This run uses the ASAP7 PDK with modified .lib files. The gates' delay, capacitance and power values were changed, so the results differ from those of the original ASAP7. The other PDK files (.lef, .gds, wire RC) are unchanged.

`config.mk`:
```
export PLATFORM = asap7
export DESIGN_NAME = xor_stream_checksum
export DESIGN_NICKNAME = d
export VERILOG_FILES = /design/src/rtl/xor_stream_checksum.sv
export SDC_FILE = /design/constraint.sdc
export NUM_CORES = 1
export LEC_CHECK = 0
export BUFFER_PORTS_ARGS = -buffer_cell BUFx2_ASAP7_75t_R
export CORE_MARGIN = 3
export CORE_UTILIZATION = 40
export CORNER = TC
export CTS_CLUSTER_SIZE = 8
export DETAILED_ROUTE_END_ITERATION = 8
export GPL_ROUTABILITY_DRIVEN = 0
export HOLD_SLACK_MARGIN = 8.0
export RECOVER_POWER = 50
export REMOVE_ABC_BUFFERS = 1
export SYNTH_ARGS = -nofsm -noshare
export SYNTH_HDL_FRONTEND = slang
export SYNTH_SLANG_ARGS = --single-unit
export TC_NLDM_LIB_FILES = /design/modified/asap7sc7p5t_AO_RVT_TT_nldm_211120.lib /design/modified/asap7sc7p5t_INVBUF_RVT_TT_nldm_220122.lib /design/modified/asap7sc7p5t_OA_RVT_TT_nldm_211120.lib /design/modified/asap7sc7p5t_SIMPLE_RVT_TT_nldm_211120.lib /design/modified/asap7sc7p5t_SEQ_RVT_TT_nldm_220123.lib
```
`constraint.sdc`:
```
# times in ps, capacitances in fF
create_clock -name clk -period 430 [get_ports clk]
set_input_delay 64.5 -clock clk [delete_from_list [all_inputs] [get_ports clk]]
set_output_delay 64.5 -clock clk [all_outputs]
set_load 5 [all_outputs]
```
`src/rtl/xor_stream_checksum.sv`:
```
// ---------------------------------------------------------------------------
// xor_stream_checksum
//
// Streaming, frame-based XOR checksum engine. Every accepted WIDTH-bit beat
// is folded into a running XOR accumulator. When a frame ends, the result is
// parked on a valid/ready output port until the sink takes it. A frame ends
// either on a beat flagged in_last or, when no in_last shows up, on the
// MAX_BEATS-th beat. In the second case out_ovf is set.
//
// Parameters
//   WIDTH      data / checksum width in bits (>= 1)
//   MAX_BEATS  beats per frame before forced termination (>= 2)
//   CNT_W      beat-counter width, 2**CNT_W must exceed MAX_BEATS
//
// Ports
//   clk           rising-edge clock
//   reset         synchronous, active-high reset
//   in_valid      source beat valid
//   in_ready      block can accept a beat (low only while a result is held)
//   in_data       beat payload
//   in_last       final beat of the frame
//   out_valid     checksum result valid
//   out_ready     sink accepts the result
//   out_data      XOR of all beats in the frame
//   out_parity    reduction XOR of out_data
//   out_beats     number of beats folded into the result
//   out_ovf       frame was force-terminated at MAX_BEATS
//
// Optional feature (macro XOR_CHECK_EN)
//   exp_data      expected checksum, sampled only on the terminating beat
//   out_match     result equals exp_data
//   out_syndrome  result XOR exp_data
// When XOR_CHECK_EN is not defined, these three ports and the compare logic
// are absent. The rest of the block behaves the same either way.
// ---------------------------------------------------------------------------
module xor_stream_checksum #(
  parameter int WIDTH     = 8,
  parameter int MAX_BEATS = 256,
  parameter int CNT_W     = 9
) (
  input  logic             clk,
  input  logic             reset,
  // source side
  input  logic             in_valid,
  output logic             in_ready,
  input  logic [WIDTH-1:0] in_data,
  input  logic             in_last,
`ifdef XOR_CHECK_EN
  // expected-value compare
  input  logic [WIDTH-1:0] exp_data,
  output logic             out_match,
  output logic [WIDTH-1:0] out_syndrome,
`endif
  // result side
  output logic             out_valid,
  input  logic             out_ready,
  output logic [WIDTH-1:0] out_data,
  output logic             out_parity,
  output logic [CNT_W-1:0] out_beats,
  output logic             out_ovf
);

  // IDLE  : no frame open, waiting for the first beat
  // ACCUM : frame open, folding beats
  // HOLD  : result presented, waiting for the sink
  typedef enum logic [1:0] {
    ST_IDLE  = 2'd0,
    ST_ACCUM = 2'd1,
    ST_HOLD  = 2'd2
  } state_t;

  localparam logic [CNT_W-1:0] MAX_CNT = CNT_W'(MAX_BEATS);
  localparam logic [CNT_W-1:0] ONE_CNT = CNT_W'(1);

  state_t state_q;
  state_t state_d;

  logic [WIDTH-1:0] acc_q;
  logic [CNT_W-1:0] cnt_q;

  logic             accept;
  logic [WIDTH-1:0] acc_base;
  logic [CNT_W-1:0] cnt_base;
  logic [WIDTH-1:0] fold;
  logic [CNT_W-1:0] cnt_inc;
  logic             hit_max;
  logic             terminate;
  logic             force_end;

  // Handshake flags are decoded from the state register alone, so there
  // is no combinational path from out_ready to in_ready.
  assign in_ready  = (state_q != ST_HOLD);
  assign out_valid = (state_q == ST_HOLD);
  assign accept    = in_valid && in_ready;

  // The accumulator and counter already sit at zero in IDLE. Forcing the
  // base to zero outside ACCUM still makes the start of a frame explicit,
  // so the first beat never depends on leftover register contents.
  // hit_max can only fire from ACCUM, because cnt_inc is 1 from IDLE and
  // MAX_BEATS is at least 2. If in_last arrives on the MAX_BEATS-th beat,
  // the frame ends normally and out_ovf stays clear.
  always_comb begin
    acc_base  = '0;
    cnt_base  = '0;
    if (state_q == ST_ACCUM) begin
      acc_base = acc_q;
      cnt_base = cnt_q;
    end
    fold      = acc_base ^ in_data;
    cnt_inc   = cnt_base + ONE_CNT;
    hit_max   = (cnt_inc == MAX_CNT);
    terminate = accept && (in_last || hit_max);
    force_end = accept && !in_last && hit_max;
  end

  // State register.
  always_ff @(posedge clk) begin
    if (reset) begin
      state_q <= ST_IDLE;
    end else begin
      state_q <= state_d;
    end
  end

  // Next-state logic. Any accepted beat either opens or continues a frame,
  // or ends it. HOLD is left only when the sink takes the result.
  always_comb begin
    state_d = state_q;
    unique case (state_q)
      ST_IDLE, ST_ACCUM: begin
        if (terminate) begin
          state_d = ST_HOLD;
        end else if (accept) begin
          state_d = ST_ACCUM;
        end
      end
      ST_HOLD: begin
        if (out_ready) begin
          state_d = ST_IDLE;
        end
      end
      default: state_d = ST_IDLE;
    endcase
  end

  // Running accumulator and beat counter. Both clear on the terminating
  // beat, so the next frame starts clean even straight after an overflow.
  // Reset discards any partial frame.
  always_ff @(posedge clk) begin
    if (reset) begin
      acc_q <= '0;
      cnt_q <= '0;
    end else if (terminate) begin
      acc_q <= '0;
      cnt_q <= '0;
    end else if (accept) begin
      acc_q <= fold;
      cnt_q <= cnt_inc;
    end
  end

  // Result registers. They load only on the terminating beat and then stay
  // frozen through HOLD, so the sink sees a stable word for as long as it
  // stalls. Reset clears any pending result.
  always_ff @(posedge clk) begin
    if (reset) begin
      out_data   <= '0;
      out_parity <= 1'b0;
      out_beats  <= '0;
      out_ovf    <= 1'b0;
    end else if (terminate) begin
      out_data   <= fold;
      out_parity <= ^fold;
      out_beats  <= cnt_inc;
      out_ovf    <= force_end;
    end
  end

`ifdef XOR_CHECK_EN
  // Expected-value compare. exp_data matters only on the terminating beat.
  // Its outcome is registered next to the checksum, so it shares the same
  // hold behaviour.
  always_ff @(posedge clk) begin
    if (reset) begin
      out_match    <= 1'b0;
      out_syndrome <= '0;
    end else if (terminate) begin
      out_match    <= (fold == exp_data);
      out_syndrome <= fold ^ exp_data;
    end
  end
`endif

endmodule

```
`asap7_excerpts/config.mk`:
```
# Some lines of asap7/config.mk
# A value set with ?= is a default, which the design's own settings replace.
export DONT_USE_CELLS          = *x1p*_ASAP7* *xp*_ASAP7*
export DONT_USE_CELLS          += SDF* ICG*
export PLACE_DENSITY ?= 0.60
export MIN_ROUTING_LAYER       ?= M2
export MIN_CLK_ROUTING_LAYER   ?= M4
export MAX_ROUTING_LAYER       ?= M7
```
`asap7_excerpts/tech.lef`:
```
# Some lines of asap7/lef/asap7_tech_1x_201209.lef
LAYER M1
  TYPE ROUTING ;
  DIRECTION VERTICAL ;
  PITCH 0.036 ;
  WIDTH 0.018 ;
END M1
LAYER M2
  TYPE ROUTING ;
  DIRECTION HORIZONTAL ;
  WIDTH 0.018 ;
  PITCH 0.045 0.036 ;
END M2
LAYER M3
  TYPE ROUTING ;
  DIRECTION VERTICAL ;
  PITCH 0.036 ;
  WIDTH 0.018 ;
END M3
LAYER M4
  TYPE ROUTING ;
  DIRECTION HORIZONTAL ;
  PITCH 0.048 ;
  WIDTH 0.024 ;
END M4
LAYER M5
  TYPE ROUTING ;
  DIRECTION VERTICAL ;
  PITCH 0.048 ;
  WIDTH 0.024 ;
END M5
LAYER M6
  TYPE ROUTING ;
  DIRECTION HORIZONTAL ;
  PITCH 0.064 ;
  WIDTH 0.032 ;
END M6
LAYER M7
  TYPE ROUTING ;
  DIRECTION VERTICAL ;
  PITCH 0.064 ;
  WIDTH 0.032 ;
  TYPE ROUTING ;
  DIRECTION VERTICAL ;
END M7
# Some lines of asap7/lef/asap7sc7p5t_28_R_1x_220121a.lef
SITE asap7sc7p5t
  CLASS CORE ;
  SIZE 0.054 BY 0.270 ;
END asap7sc7p5t
```
`asap7_excerpts/setRC.tcl`:
```
# Some lines of asap7/setRC.tcl
# kohm/um and fF/um, for estimates until the routed wires are extracted.
set_layer_rc -layer M2 -resistance 4.62311E-02 -capacitance 1.84542E-01
set_layer_rc -layer M3 -resistance 3.63251E-02 -capacitance 1.53955E-01
set_layer_rc -layer M4 -resistance 2.03083E-02 -capacitance 1.89434E-01
set_layer_rc -layer M5 -resistance 1.93005E-02 -capacitance 1.71593E-01
set_layer_rc -layer M6 -resistance 1.18619E-02 -capacitance 1.76146E-01
set_layer_rc -layer M7 -resistance 1.25311E-02 -capacitance 1.47030E-01
set_wire_rc -signal -resistance 3.23151E-02 -capacitance 1.73323E-01
set_wire_rc -clock -resistance 5.13971E-02 -capacitance 1.44549E-01
```
`asap7_excerpts/modified/cells.lib`:
```
/* Modified .lib (not the original ASAP7 values) */
/* Excerpt of the modified library that the flow read. Cells: for some kinds of gate, the type with
   the most instances after synthesis. It also covers part of the worst setup path after layout.
   Some of that path's arcs have their delay table, with only the index points near the path's slews
   and loads. Where several tables fit an arc's edges, the slowest sets its delay; tables that set
   no delay on this path are left out. Further tables are examples, with their first few index
   points only. Units and nominal conditions, the same in each file, are given once. Other cells,
   attributes and tables are omitted. */
/* /design/modified/asap7sc7p5t_AO_RVT_TT_nldm_211120.lib (modified) */
library (asap7sc7p5t_AO_RVT_TT_nldm_211120) {
  delay_model : table_lookup;
  capacitive_load_unit (1,ff);
  leakage_power_unit : "1pW";
  time_unit : "1ps";
  voltage_unit : "1V";
  input_threshold_pct_fall : 50;
  input_threshold_pct_rise : 50;
  nom_voltage : 0.7;
  output_threshold_pct_fall : 50;
  output_threshold_pct_rise : 50;
  slew_lower_threshold_pct_fall : 10;
  slew_lower_threshold_pct_rise : 10;
  slew_upper_threshold_pct_fall : 90;
  slew_upper_threshold_pct_rise : 90;
  lu_table_template (delay_template_7x7_x1) {
    variable_1 : input_net_transition;
    variable_2 : total_output_net_capacitance;
  }
  cell (AO21x1_ASAP7_75t_R) {
    area : 0.08748;
    leakage_power () {
      value : 231.746;
    }
    pin (Y) {
      direction : output;
      function : "(A1 * A2) + (B)";
      timing () {
        related_pin : "A2";
        timing_sense : positive_unate;
        timing_type : combinational;
        cell_rise (delay_template_7x7_x1) {
          index_1 ("20, 40");
          index_2 ("2.88, 5.76, 11.52");
          values ( \
            "32.9813, 45.4031, 70.0094", \
            "37.5734, 50.0796, 74.7014" \
          );
        }
      }
    }
    pin (A1) {
      direction : input;
      capacitance : 0.567145;
    }
    pin (A2) {
      direction : input;
      capacitance : 0.58142;
    }
    pin (B) {
      direction : input;
      capacitance : 0.582152;
    }
  }
}
/* /design/modified/asap7sc7p5t_INVBUF_RVT_TT_nldm_220122.lib (modified) */
library (asap7sc7p5t_INVBUF_RVT_TT_nldm_211120) {
  lu_table_template (delay_template_7x7_x1) {
    variable_1 : input_net_transition;
    variable_2 : total_output_net_capacitance;
  }
  power_lut_template (power_template_7x7_x1) {
    variable_1 : input_transition_time;
    variable_2 : total_output_net_capacitance;
  }
  cell (BUFx2_ASAP7_75t_R) {
    area : 0.0729;
    leakage_power () {
      value : 160.983;
    }
    pin (Y) {
      direction : output;
      function : "A";
      timing () {
        related_pin : "A";
        timing_sense : positive_unate;
        timing_type : combinational;
        cell_rise (delay_template_7x7_x1) {
          index_1 ("5, 10, 20");
          index_2 ("1.44, 2.88, 5.76");
          values ( \
            "11.3118, 13.5265, 17.5174", \
            "12.4992, 14.6674, 18.7314", \
            "14.6571, 16.8399, 20.8132" \
          );
        }
      }
      internal_power () {
        related_pin : "A";
        rise_power (power_template_7x7_x1) {
          index_1 ("5, 10, 20");
          index_2 ("1.44, 2.88, 5.76");
          values ( \
            "0.154676, 0.162073, 0.168752", \
            "0.151432, 0.158214, 0.165779", \
            "0.144679, 0.149009, 0.153866" \
          );
        }
      }
    }
    pin (A) {
      direction : input;
      capacitance : 0.560993;
    }
  }
  cell (INVx1_ASAP7_75t_R) {
    area : 0.04374;
    leakage_power () {
      value : 93.109;
    }
    pin (Y) {
      direction : output;
      function : "!A";
      timing () {
        related_pin : "A";
        timing_sense : negative_unate;
        timing_type : combinational;
        cell_rise (delay_template_7x7_x1) {
          index_1 ("5, 10");
          index_2 ("0.72, 1.44");
          values ( \
            "6.42365, 9.15236", \
            "8.0904, 10.8028" \
          );
        }
      }
    }
    pin (A) {
      direction : input;
      capacitance : 0.737714;
    }
  }
}
/* /design/modified/asap7sc7p5t_OA_RVT_TT_nldm_211120.lib (modified) */
library (asap7sc7p5t_OA_RVT_TT_nldm_211120) {
  lu_table_template (delay_template_7x7_x1) {
    variable_1 : input_net_transition;
    variable_2 : total_output_net_capacitance;
  }
  power_lut_template (power_template_7x7_x1) {
    variable_1 : input_transition_time;
    variable_2 : total_output_net_capacitance;
  }
  cell (OA211x2_ASAP7_75t_R) {
    area : 0.11664;
    leakage_power () {
      value : 201.226;
    }
    pin (Y) {
      direction : output;
      function : "(A1 * B * C) + (A2 * B * C)";
      timing () {
        related_pin : "C";
        timing_sense : positive_unate;
        timing_type : combinational;
        when : "(A1 * A2 * B)";
        cell_fall (delay_template_7x7_x1) {
          index_1 ("10, 20, 40");
          index_2 ("1.44, 2.88, 5.76");
          values ( \
            "40.5803, 44.8627, 51.6248", \
            "44.2092, 48.487, 55.2177", \
            "52.2627, 56.5342, 63.3062" \
          );
        }
      }
      internal_power () {
        related_pin : "C";
        when : "(!A1 * A2 * B)";
        rise_power (power_template_7x7_x1) {
          index_1 ("5, 10");
          index_2 ("1.44, 2.88, 5.76");
          values ( \
            "0.151434, 0.156409, 0.162764", \
            "0.149848, 0.154934, 0.161726" \
          );
        }
      }
    }
    pin (A1) {
      direction : input;
      capacitance : 0.434402;
    }
    pin (A2) {
      direction : input;
      capacitance : 0.460048;
    }
    pin (B) {
      direction : input;
      capacitance : 0.350493;
    }
    pin (C) {
      direction : input;
      capacitance : 0.359964;
    }
  }
}
/* /design/modified/asap7sc7p5t_SIMPLE_RVT_TT_nldm_211120.lib (modified) */
library (asap7sc7p5t_SIMPLE_RVT_TT_nldm_211120) {
  lu_table_template (delay_template_7x7_x1) {
    variable_1 : input_net_transition;
    variable_2 : total_output_net_capacitance;
  }
  cell (AND2x2_ASAP7_75t_R) {
    area : 0.08748;
    leakage_power () {
      value : 236.662;
    }
    pin (Y) {
      direction : output;
      function : "(A * B)";
      timing () {
        related_pin : "B";
        timing_sense : positive_unate;
        timing_type : combinational;
        cell_fall (delay_template_7x7_x1) {
          index_1 ("40, 80, 160");
          index_2 ("2.88, 5.76");
          values ( \
            "37.7747, 43.6502", \
            "48.1066, 54.3213", \
            "62.7311, 69.4025" \
          );
        }
      }
    }
    pin (A) {
      direction : input;
      capacitance : 0.41566;
    }
    pin (B) {
      direction : input;
      capacitance : 0.452637;
    }
  }
  cell (NAND2x1_ASAP7_75t_R) {
    area : 0.08748;
    leakage_power () {
      value : 78.4625;
    }
    pin (Y) {
      direction : output;
      function : "(!A) + (!B)";
      timing () {
        related_pin : "B";
        timing_sense : negative_unate;
        timing_type : combinational;
        cell_fall (delay_template_7x7_x1) {
          index_1 ("20, 40");
          index_2 ("5.76, 11.52");
          values ( \
            "17.1505, 27.9697", \
            "21.6181, 32.5611" \
          );
        }
      }
    }
    pin (A) {
      direction : input;
      capacitance : 0.891165;
    }
    pin (B) {
      direction : input;
      capacitance : 0.891298;
    }
  }
  cell (NOR2x1_ASAP7_75t_R) {
    area : 0.08748;
    leakage_power () {
      value : 153.457;
    }
    pin (Y) {
      direction : output;
      function : "(!A * !B)";
    }
    pin (A) {
      direction : input;
      capacitance : 1.22166;
    }
    pin (B) {
      direction : input;
      capacitance : 1.24096;
    }
  }
  cell (NOR2x2_ASAP7_75t_R) {
    area : 0.1458;
    pin (Y) {
      direction : output;
      function : "(!A * !B)";
      timing () {
        related_pin : "A";
        timing_sense : negative_unate;
        timing_type : combinational;
        cell_rise (delay_template_7x7_x1) {
          index_1 ("20, 40, 80");
          index_2 ("1.44, 2.88, 5.76");
          values ( \
            "12.5107, 15.5653, 20.9784", \
            "15.4935, 19.1602, 25.5639", \
            "19.3344, 24.187, 32.1989" \
          );
        }
      }
    }
    pin (A) {
      direction : input;
      capacitance : 2.35556;
    }
    pin (B) {
      direction : input;
      capacitance : 2.50201;
    }
  }
  cell (OR3x1_ASAP7_75t_R) {
    area : 0.08748;
    leakage_power () {
      value : 123.483;
    }
    pin (Y) {
      direction : output;
      function : "(A) + (B) + (C)";
      timing () {
        related_pin : "C";
        timing_sense : positive_unate;
        timing_type : combinational;
        cell_fall (delay_template_7x7_x1) {
          index_1 ("10, 20, 40");
          index_2 ("2.88, 5.76, 11.52");
          values ( \
            "43.6417, 55.2384, 76.8611", \
            "45.9683, 57.6028, 79.2254", \
            "50.2219, 61.8237, 83.4911" \
          );
        }
      }
    }
    pin (A) {
      direction : input;
      capacitance : 0.697981;
    }
    pin (B) {
      direction : input;
      capacitance : 0.652613;
    }
    pin (C) {
      direction : input;
      capacitance : 0.652951;
    }
  }
  cell (XNOR2x2_ASAP7_75t_R) {
    area : 0.16038;
    leakage_power () {
      value : 430.497;
    }
    pin (Y) {
      direction : output;
      function : "(A * B) + (!A * !B)";
      timing () {
        related_pin : "A";
        timing_sense : positive_unate;
        timing_type : combinational;
        when : "B";
        cell_rise (delay_template_7x7_x1) {
          index_1 ("5, 10, 20");
          index_2 ("1.44, 2.88");
          values ( \
            "20.5566, 24.0258", \
            "21.6404, 25.1092", \
            "23.7508, 27.2081" \
          );
        }
      }
    }
    pin (A) {
      direction : input;
      capacitance : 1.12828;
    }
    pin (B) {
      direction : input;
      capacitance : 1.0908;
    }
  }
}
/* /design/modified/asap7sc7p5t_SEQ_RVT_TT_nldm_220123.lib (modified) */
library (asap7sc7p5t_SEQ_RVT_TT_nldm_220123) {
  lu_table_template (delay_template_7x7) {
    variable_1 : input_net_transition;
    variable_2 : total_output_net_capacitance;
  }
  power_lut_template (passive_power_template_7x1) {
    variable_1 : input_transition_time;
  }
  cell (DFFHQNx1_ASAP7_75t_R) {
    area : 0.2916;
    leakage_power () {
      value : 227.44;
    }
    pin (QN) {
      direction : output;
      function : "IQN";
      timing () {
        related_pin : "CLK";
        timing_sense : non_unate;
        timing_type : rising_edge;
        cell_fall (delay_template_7x7) {
          index_1 ("10, 20, 40");
          index_2 ("0.72, 1.44, 2.88, 5.76");
          values ( \
            "52.7915, 58.6505, 67.9651, 81.883", \
            "56.4555, 62.3161, 71.6288, 85.5502", \
            "62.7696, 68.6212, 77.932, 91.8557" \
          );
        }
      }
    }
    pin (CLK) {
      direction : input;
      capacitance : 0.427262;
      internal_power () {
        when : "(!D * !QN)";
        fall_power (passive_power_template_7x1) {
          index_1 ("5, 10, 20");
          values ( \
            "0.665651, 0.66167, 0.654827" \
          );
        }
      }
    }
    pin (D) {
      direction : input;
      capacitance : 0.50294;
    }
    ff (IQN,IQNN) {
      clocked_on : "CLK";
      next_state : "!D";
    }
  }
}
```
Results with the modified .lib:
* Yosys cells after proc, flatten, opt, wreduce, memory -nomap -nowiden
Index checks and enable logic that the tools add are counted.
** Storage, ports and cells
- Input bits :: 13
- Output and inout bits :: 21
- Register bits after elaboration :: 38
- Word-level logic and storage cells :: 32
** Operators by class
- Bitwise gates (word level) :: 1
- Reductions and logical operators :: 11
- Equal/unequal tests :: 6
- Mux-type cells :: 6
- Add/subtract/negate cells :: 1
** Operator list (count)
- $add 9x1->9 const B :: 1
- $eq 9x9->1 const B :: 1
- $mux 9 :: 1
- $mux 8 :: 1
- $reduce_xor 8->1 :: 1
- $xor 8x8->8 :: 1
- $mux 2 :: 3
- $logic_and 1x1->1 :: 4
- $pmux 2 s2 :: 1
- $reduce_or 2->1 :: 2
- $ne 3x3->1 const B :: 1
- $eq 2x1->1 const B :: 1
- $eq 2x2->1 const B :: 1
- $logic_not 2->1 :: 1
- $ne 2x1->1 const B :: 1
- $ne 2x2->1 const B :: 1
- $reduce_and 2->1 :: 1
- $logic_not 1->1 :: 1
- $logic_or 1x1->1 :: 1

* Logic depth before layout (Yosys ltp)
- Depth in word-level cells :: 8
- Gate-level depth with buffers :: 11
- Depth with buffers taken out :: 7

* Worst setup path before layout
OpenSTA, ideal clock, no wires.
- Path type :: register to register
- From :: register cnt_q[1]
- To :: register out_parity
- Data arrival time :: 327.2 ps
- Clock period less this slack :: 347.1 ps
- Path buffers :: 3
- Stages on the path, launching flop included :: 11
- Path slack :: 82.9 ps
- Library setup time :: 19.9 ps
- Required time :: 410.1 ps
- Path through :: DFFHQNx1 -> BUFx6f -> OR3x1 -> OR5x1 -> BUFx3 -> NOR2x2 -> AO21x2 -> AND2x4 -> BUFx3 -> AND3x1 -> OA21x2
** Between the ends
- Longest elaborated chain between the ends :: 5
** RTL lines
- from (decl) :: RTL line 79 : logic [CNT_W-1:0] cnt_q;
- from (signal assigned) :: RTL line 158 : cnt_q <= cnt_inc;
- $mux 9 :: RTL line 105 : if (state_q == ST_ACCUM) begin
- $add 9x1->9 :: RTL line 110 : cnt_inc = cnt_base + ONE_CNT;
- $eq 9x9->1 :: RTL line 111 : hit_max = (cnt_inc == MAX_CNT);
- $logic_or 1x1->1 :: RTL line 112 : terminate = accept && (in_last || hit_max);
- $logic_and 1x1->1 :: RTL line 112
- to (signal assigned) :: RTL line 173 : out_parity <= ^fold;
- to (decl) :: RTL line 58 : output logic out_parity,
No other way between the ends.
A chain may end at the register's enable or synchronous reset.

* Worst setup path after layout
- From :: register cnt_q[2]
- To :: register acc_q[5]
** Between the ends
- Longest elaborated chain between the ends :: 6
** RTL lines
- $mux 9 :: RTL line 105
- $add 9x1->9 :: RTL line 110
- $eq 9x9->1 :: RTL line 111
- $logic_or 1x1->1 :: RTL line 112
- $logic_and 1x1->1 :: RTL line 112
- $reduce_or 2->1 (no line)
- to (signal assigned) :: RTL line 157 : acc_q <= fold;
- to (decl) :: RTL line 78 : logic [WIDTH-1:0] acc_q;
No other way between the ends.

* Use of the excerpt's cells after synthesis
** Cells by type
- DFFHQNx1 :: count 38, total area 11.081 um^2
- INVx1 :: count 35, total area 1.531 um^2
- BUFx2 :: count 29, total area 2.114 um^2
- OR3x1 :: count 24, total area 2.100 um^2
- OA211x2 :: count 21, total area 2.449 um^2
- NAND2x1 :: count 21, total area 1.837 um^2
- AO21x1 :: count 12, total area 1.050 um^2
- AND2x2 :: count 11, total area 0.962 um^2
- NOR2x1 :: count 11, total area 0.962 um^2
- XNOR2x2 :: count 9, total area 1.443 um^2
- NOR2x2 :: count 1, total area 0.146 um^2
- other types (22) :: count 65, total area 7.990 um^2
- total :: count 277, total area 33.665 um^2

* Worst setup path after layout, arc by arc
Extracted parasitics: loads include the wires, and delays are computed at the effective capacitance, not at the whole load.
** Start of the path
- Path type :: register to register
- Clock arrival at the launching flip-flop :: 32.6 ps
** Arcs
- DFFHQNx1 :: arc CLK to QN, transitions rise to fall, input wire delay 0.0 ps, input transition 20.0 ps, fanout 3, output load 2.61 fF, arc delay 69.8 ps
- OR3x1 :: arc C to Y, transitions fall to fall, input wire delay 0.1 ps, input transition 37.6 ps, fanout 4, output load 3.12 fF, arc delay 50.6 ps
- OR5x1 :: arc E to Y, transitions fall to fall, input wire delay 0.2 ps, input transition 32.4 ps, fanout 6, output load 6.88 fF, arc delay 87.8 ps
- NOR2x2 :: arc A to Y, transitions fall to rise, input wire delay 0.9 ps, input transition 68.2 ps, fanout 3, output load 2.39 fF, arc delay 21.1 ps
- AO21x1 :: arc A2 to Y, transitions rise to rise, input wire delay 0.1 ps, input transition 22.3 ps, fanout 4, output load 3.14 fF, arc delay 34.6 ps
- NAND2x1 :: arc B to Y, transitions rise to fall, input wire delay 0.2 ps, input transition 35.3 ps, fanout 11, output load 9.34 fF, arc delay 26.8 ps
- AND2x2 :: arc B to Y, transitions fall to fall, input wire delay 0.9 ps, input transition 44.2 ps, fanout 8, output load 5.26 fF, arc delay 43.4 ps
- OA211x2 :: arc C to Y, transitions fall to fall, input wire delay 1.0 ps, input transition 28.2 ps, fanout 1, output load 0.58 fF, arc delay 45.0 ps
** At the end point
- Data arrival time :: 415.1 ps
- Required time :: 459.1 ps
- Path slack :: 44.0 ps

Results with the modified .lib:
==> results.py <==
metrics = {
    "route": {
        "drc_errors": 0,
        "viasPerCell": 6.17,
        "drt_first_pass_iters": 2,
        "wl_m3_um": 301,
        "antenna_left": 0,
        "vias": 2196,
        "routedWlPerCell_um": 1.86,
        "drt-total-wl_um": 663,
        "routed-wl-m4_um": 61,
        "drt-m2-wl_um": 284,
        "drt_iter0_markers": 40,
    },
    "synthesis": {
        "synthCells": 277,
        "ys_warn_count": 1,
        "avgSynthCellArea_um2": 0.122,
        "async_flop_share_pct": 0,
        "synth_seq_cells": 38,
        "synth.largest_area_cell": "DFFHQNx1",
        "yosysMostFrequentCell": "DFFHQNx1",
        "yosysUniqueCellTypes": 33,
        "ys_top_cells_by_count": "DFFHQNx1 (38), INVx1 (35), BUFx2 (29)",
        "synth_area_um2": 33.7,
        "synth.area.top_cells": "DFFHQNx1 (33%), OA211x2 (7.3%), BUFx2 (6.3%)",
        "synth.top_cell.area_share_pct": 32.9,
        "seq_area_frac_synth_pct": 32.9,
        "synthFlopType": "DFFHQNx1",
    },
    "clock_network": {
        "path_clk_slew_ps": 21,
        "cts_setup_buffers": 0,
        "cts_tree": "done",
        "cts_sinks": 38,
        "cts_root_buf": "BUFx2",
        "post_cts_resized": 0,
        "htreeDepth": 2,
        "insertion_delay_ps": 34,
        "cts_hold_buf": 0,
        "cts_buffer_depth": 2,
        "cts_buffers": 5,
    },
    "finish": {
        "instances_no_fill": 356,
        "nFillCells": 436,
        "fin_nets": 303,
        "multi_input_area_um2": 18.3,
        "antennaDiodeCount": 0,
        "seqCellArea_um2": 11.1,
        "drive_above_1_share_pct": 39.7,
        "syn_to_final_growth_pct": 8.06,
    },
    "timing": {
        "fin_hold_ws_ps": 47.4,
        "relSlewSlack_pct": 65.6,
        "finalHoldViolCount": 0,
        "fin_ws_ps": 44.0,
        "post-route-min-period_ps": 386,
        "setup_viol": 0,
        "rsz0062_at_grt": "false",
        "worst_pin_slew_ps": 110,
        "clock_skew_ps": 3.40,
        "fin_crit_sh_pct": 89.8,
        "fin_setup_tns_ps": 0,
        "fmax_mhz": 2590,
        "slew_violations": 0,
    },
    "die": {
        "rows": 33,
        "num_io_pins": 34,
        "start_util_pct": 41.4,
        "die_h_um": 15.2,
        "die_x_um": 15.2,
        "core_um2": 81.3,
        "dieArea_um2": 230,
    },
    "power": {
        "ir_drop_mv": 1.74,
        "finalPower_mw": 0.233,
        "power_density_nw_per_um2": 6390,
        "p_leak_nw": 40.5,
    },
    "global_route": {
        "grt_first_pass_wirelength_um": 1050,
        "grt_start_max_net_pins": 23,
        "grt_pass1_vias": 2036,
        "grt.overflow.total": 0,
        "grt_use_total_pct": 3.57,
    },
    "placement": {
        "dp_slack_ps": 44.2,
        "placement.io_buffers": 33,
        "hpwl_um": 495,
        "dp.cells": 349,
    },
    "setup_path": {
        "r2r_setup_slack_ps": 44,
        "critPathLaunchType": "flip-flop",
        "crit_required_ps": 459,
        "path_class": "reg -> reg",
        "arrival_ps": 415,
        "worstSetupEndpointType": "flip-flop",
        "crit_fanout": 11,
    },
    "outcome": {
        "outcome": "completed",
    },
    "run": {
        "max-cap-violations": 0,
    },
    "min_path": {
        "hold_path.class": "in -> reg",
    },
}
-- critical path, stage by stage (launching register included) --
cell,delay (ps)
DFFHQNx1,70
OR3x1,51
OR5x1,88
NOR2x2,21
AO21x1,35
NAND2x1,27
AND2x2,43
OA211x2,45
-- sequential cells by signal, indices dropped and copies added, names as in the netlist --
| register | cells |
|---|---|
| acc_q | 8 |
| cnt_q | 9 |
| out_beats | 9 |
| out_data | 8 |
| out_ovf | 1 |
| out_parity | 1 |
| state_q | 2 |
-- where the power goes --
group / leakage (nW) / total [mW] / switching [mW] / internal [mW]
sequential: 8.37 / 0.131 / 0.00270 / 0.128
combinational: 31.6 / 0.0557 / 0.0305 / 0.0251
clock: 0.563 / 0.0460 / 0.0311 / 0.0148
-- metrics by stage --
step,instance area [um^2],util [%]
after floorplan,30.9,-
after global placement,35.9,44.2
after detailed placement,35.9,44.2
after CTS,36.4,44.8
after global routing,36.4,44.7
final,36.4,44.7
-- logic make-up (layout without fill, tap and decap cells) --
kind of cell | count (synthesis) | count (layout) | share of synthesized area, %
AND/OR/NAND/NOR | 84 | 84 | 23.0
buffers and inverters | 70 | 83 | 12.8
AO/OA/AOI/OAI | 66 | 66 | 22.2
flip-flops | 38 | 38 | 32.9
XOR/XNOR | 19 | 19 | 9.09
-- worst paths after layout --
path / startpoint / to / cells after the start
worst max register to register: cnt_q[2] / acc_q[5] / 7
worst max-delay path: cnt_q[2] / acc_q[5] / 7
worst min register to register: out_beats[4] / out_beats[4] / 1
worst min-delay path: out_ready / state_q[1] / 3
-- routing by layer --
layer	vias to the layer above	share of wire (%)	track usage, %
M7	-	0	0
M2	1161	43	8.25
M4	23	9.2	2.00
M6	0	0	0
M5	0	2.3	0.765
M1	926	-	-
M3	86	45	6.40
-- layout make-up --
| class | instances | area share, % |
|---|---|---|
| clock buffers | 7 | 1.40 |
| inverters | 35 | 4.21 |
| well taps | 66 | 5.29 |
| flip-flops and latches | 38 | 30.5 |
| repair buffers | 41 | 8.46 |
| multi-input cells | 169 | 50.2 |
-- layout by cell type, fill, tap and decap left out, drive strengths merged, types with 3 or more instances in the layout --
| cell type | instances |
|---|---|
| NOR2 | 12 |
| OR4 | 3 |
| AO21 | 13 |
| OR3 | 24 |
| OAI21 | 11 |
| AND2 | 12 |
| BUF | 48 |
| DFFHQN | 38 |
| NAND2 | 21 |
| OA21 | 12 |
| XNOR2 | 10 |
| AND3 | 5 |
| AND4 | 3 |
| INV | 35 |
| OA211 | 21 |
| XOR2 | 9 |
No activity file was read; power rests on OpenSTA's default activity.
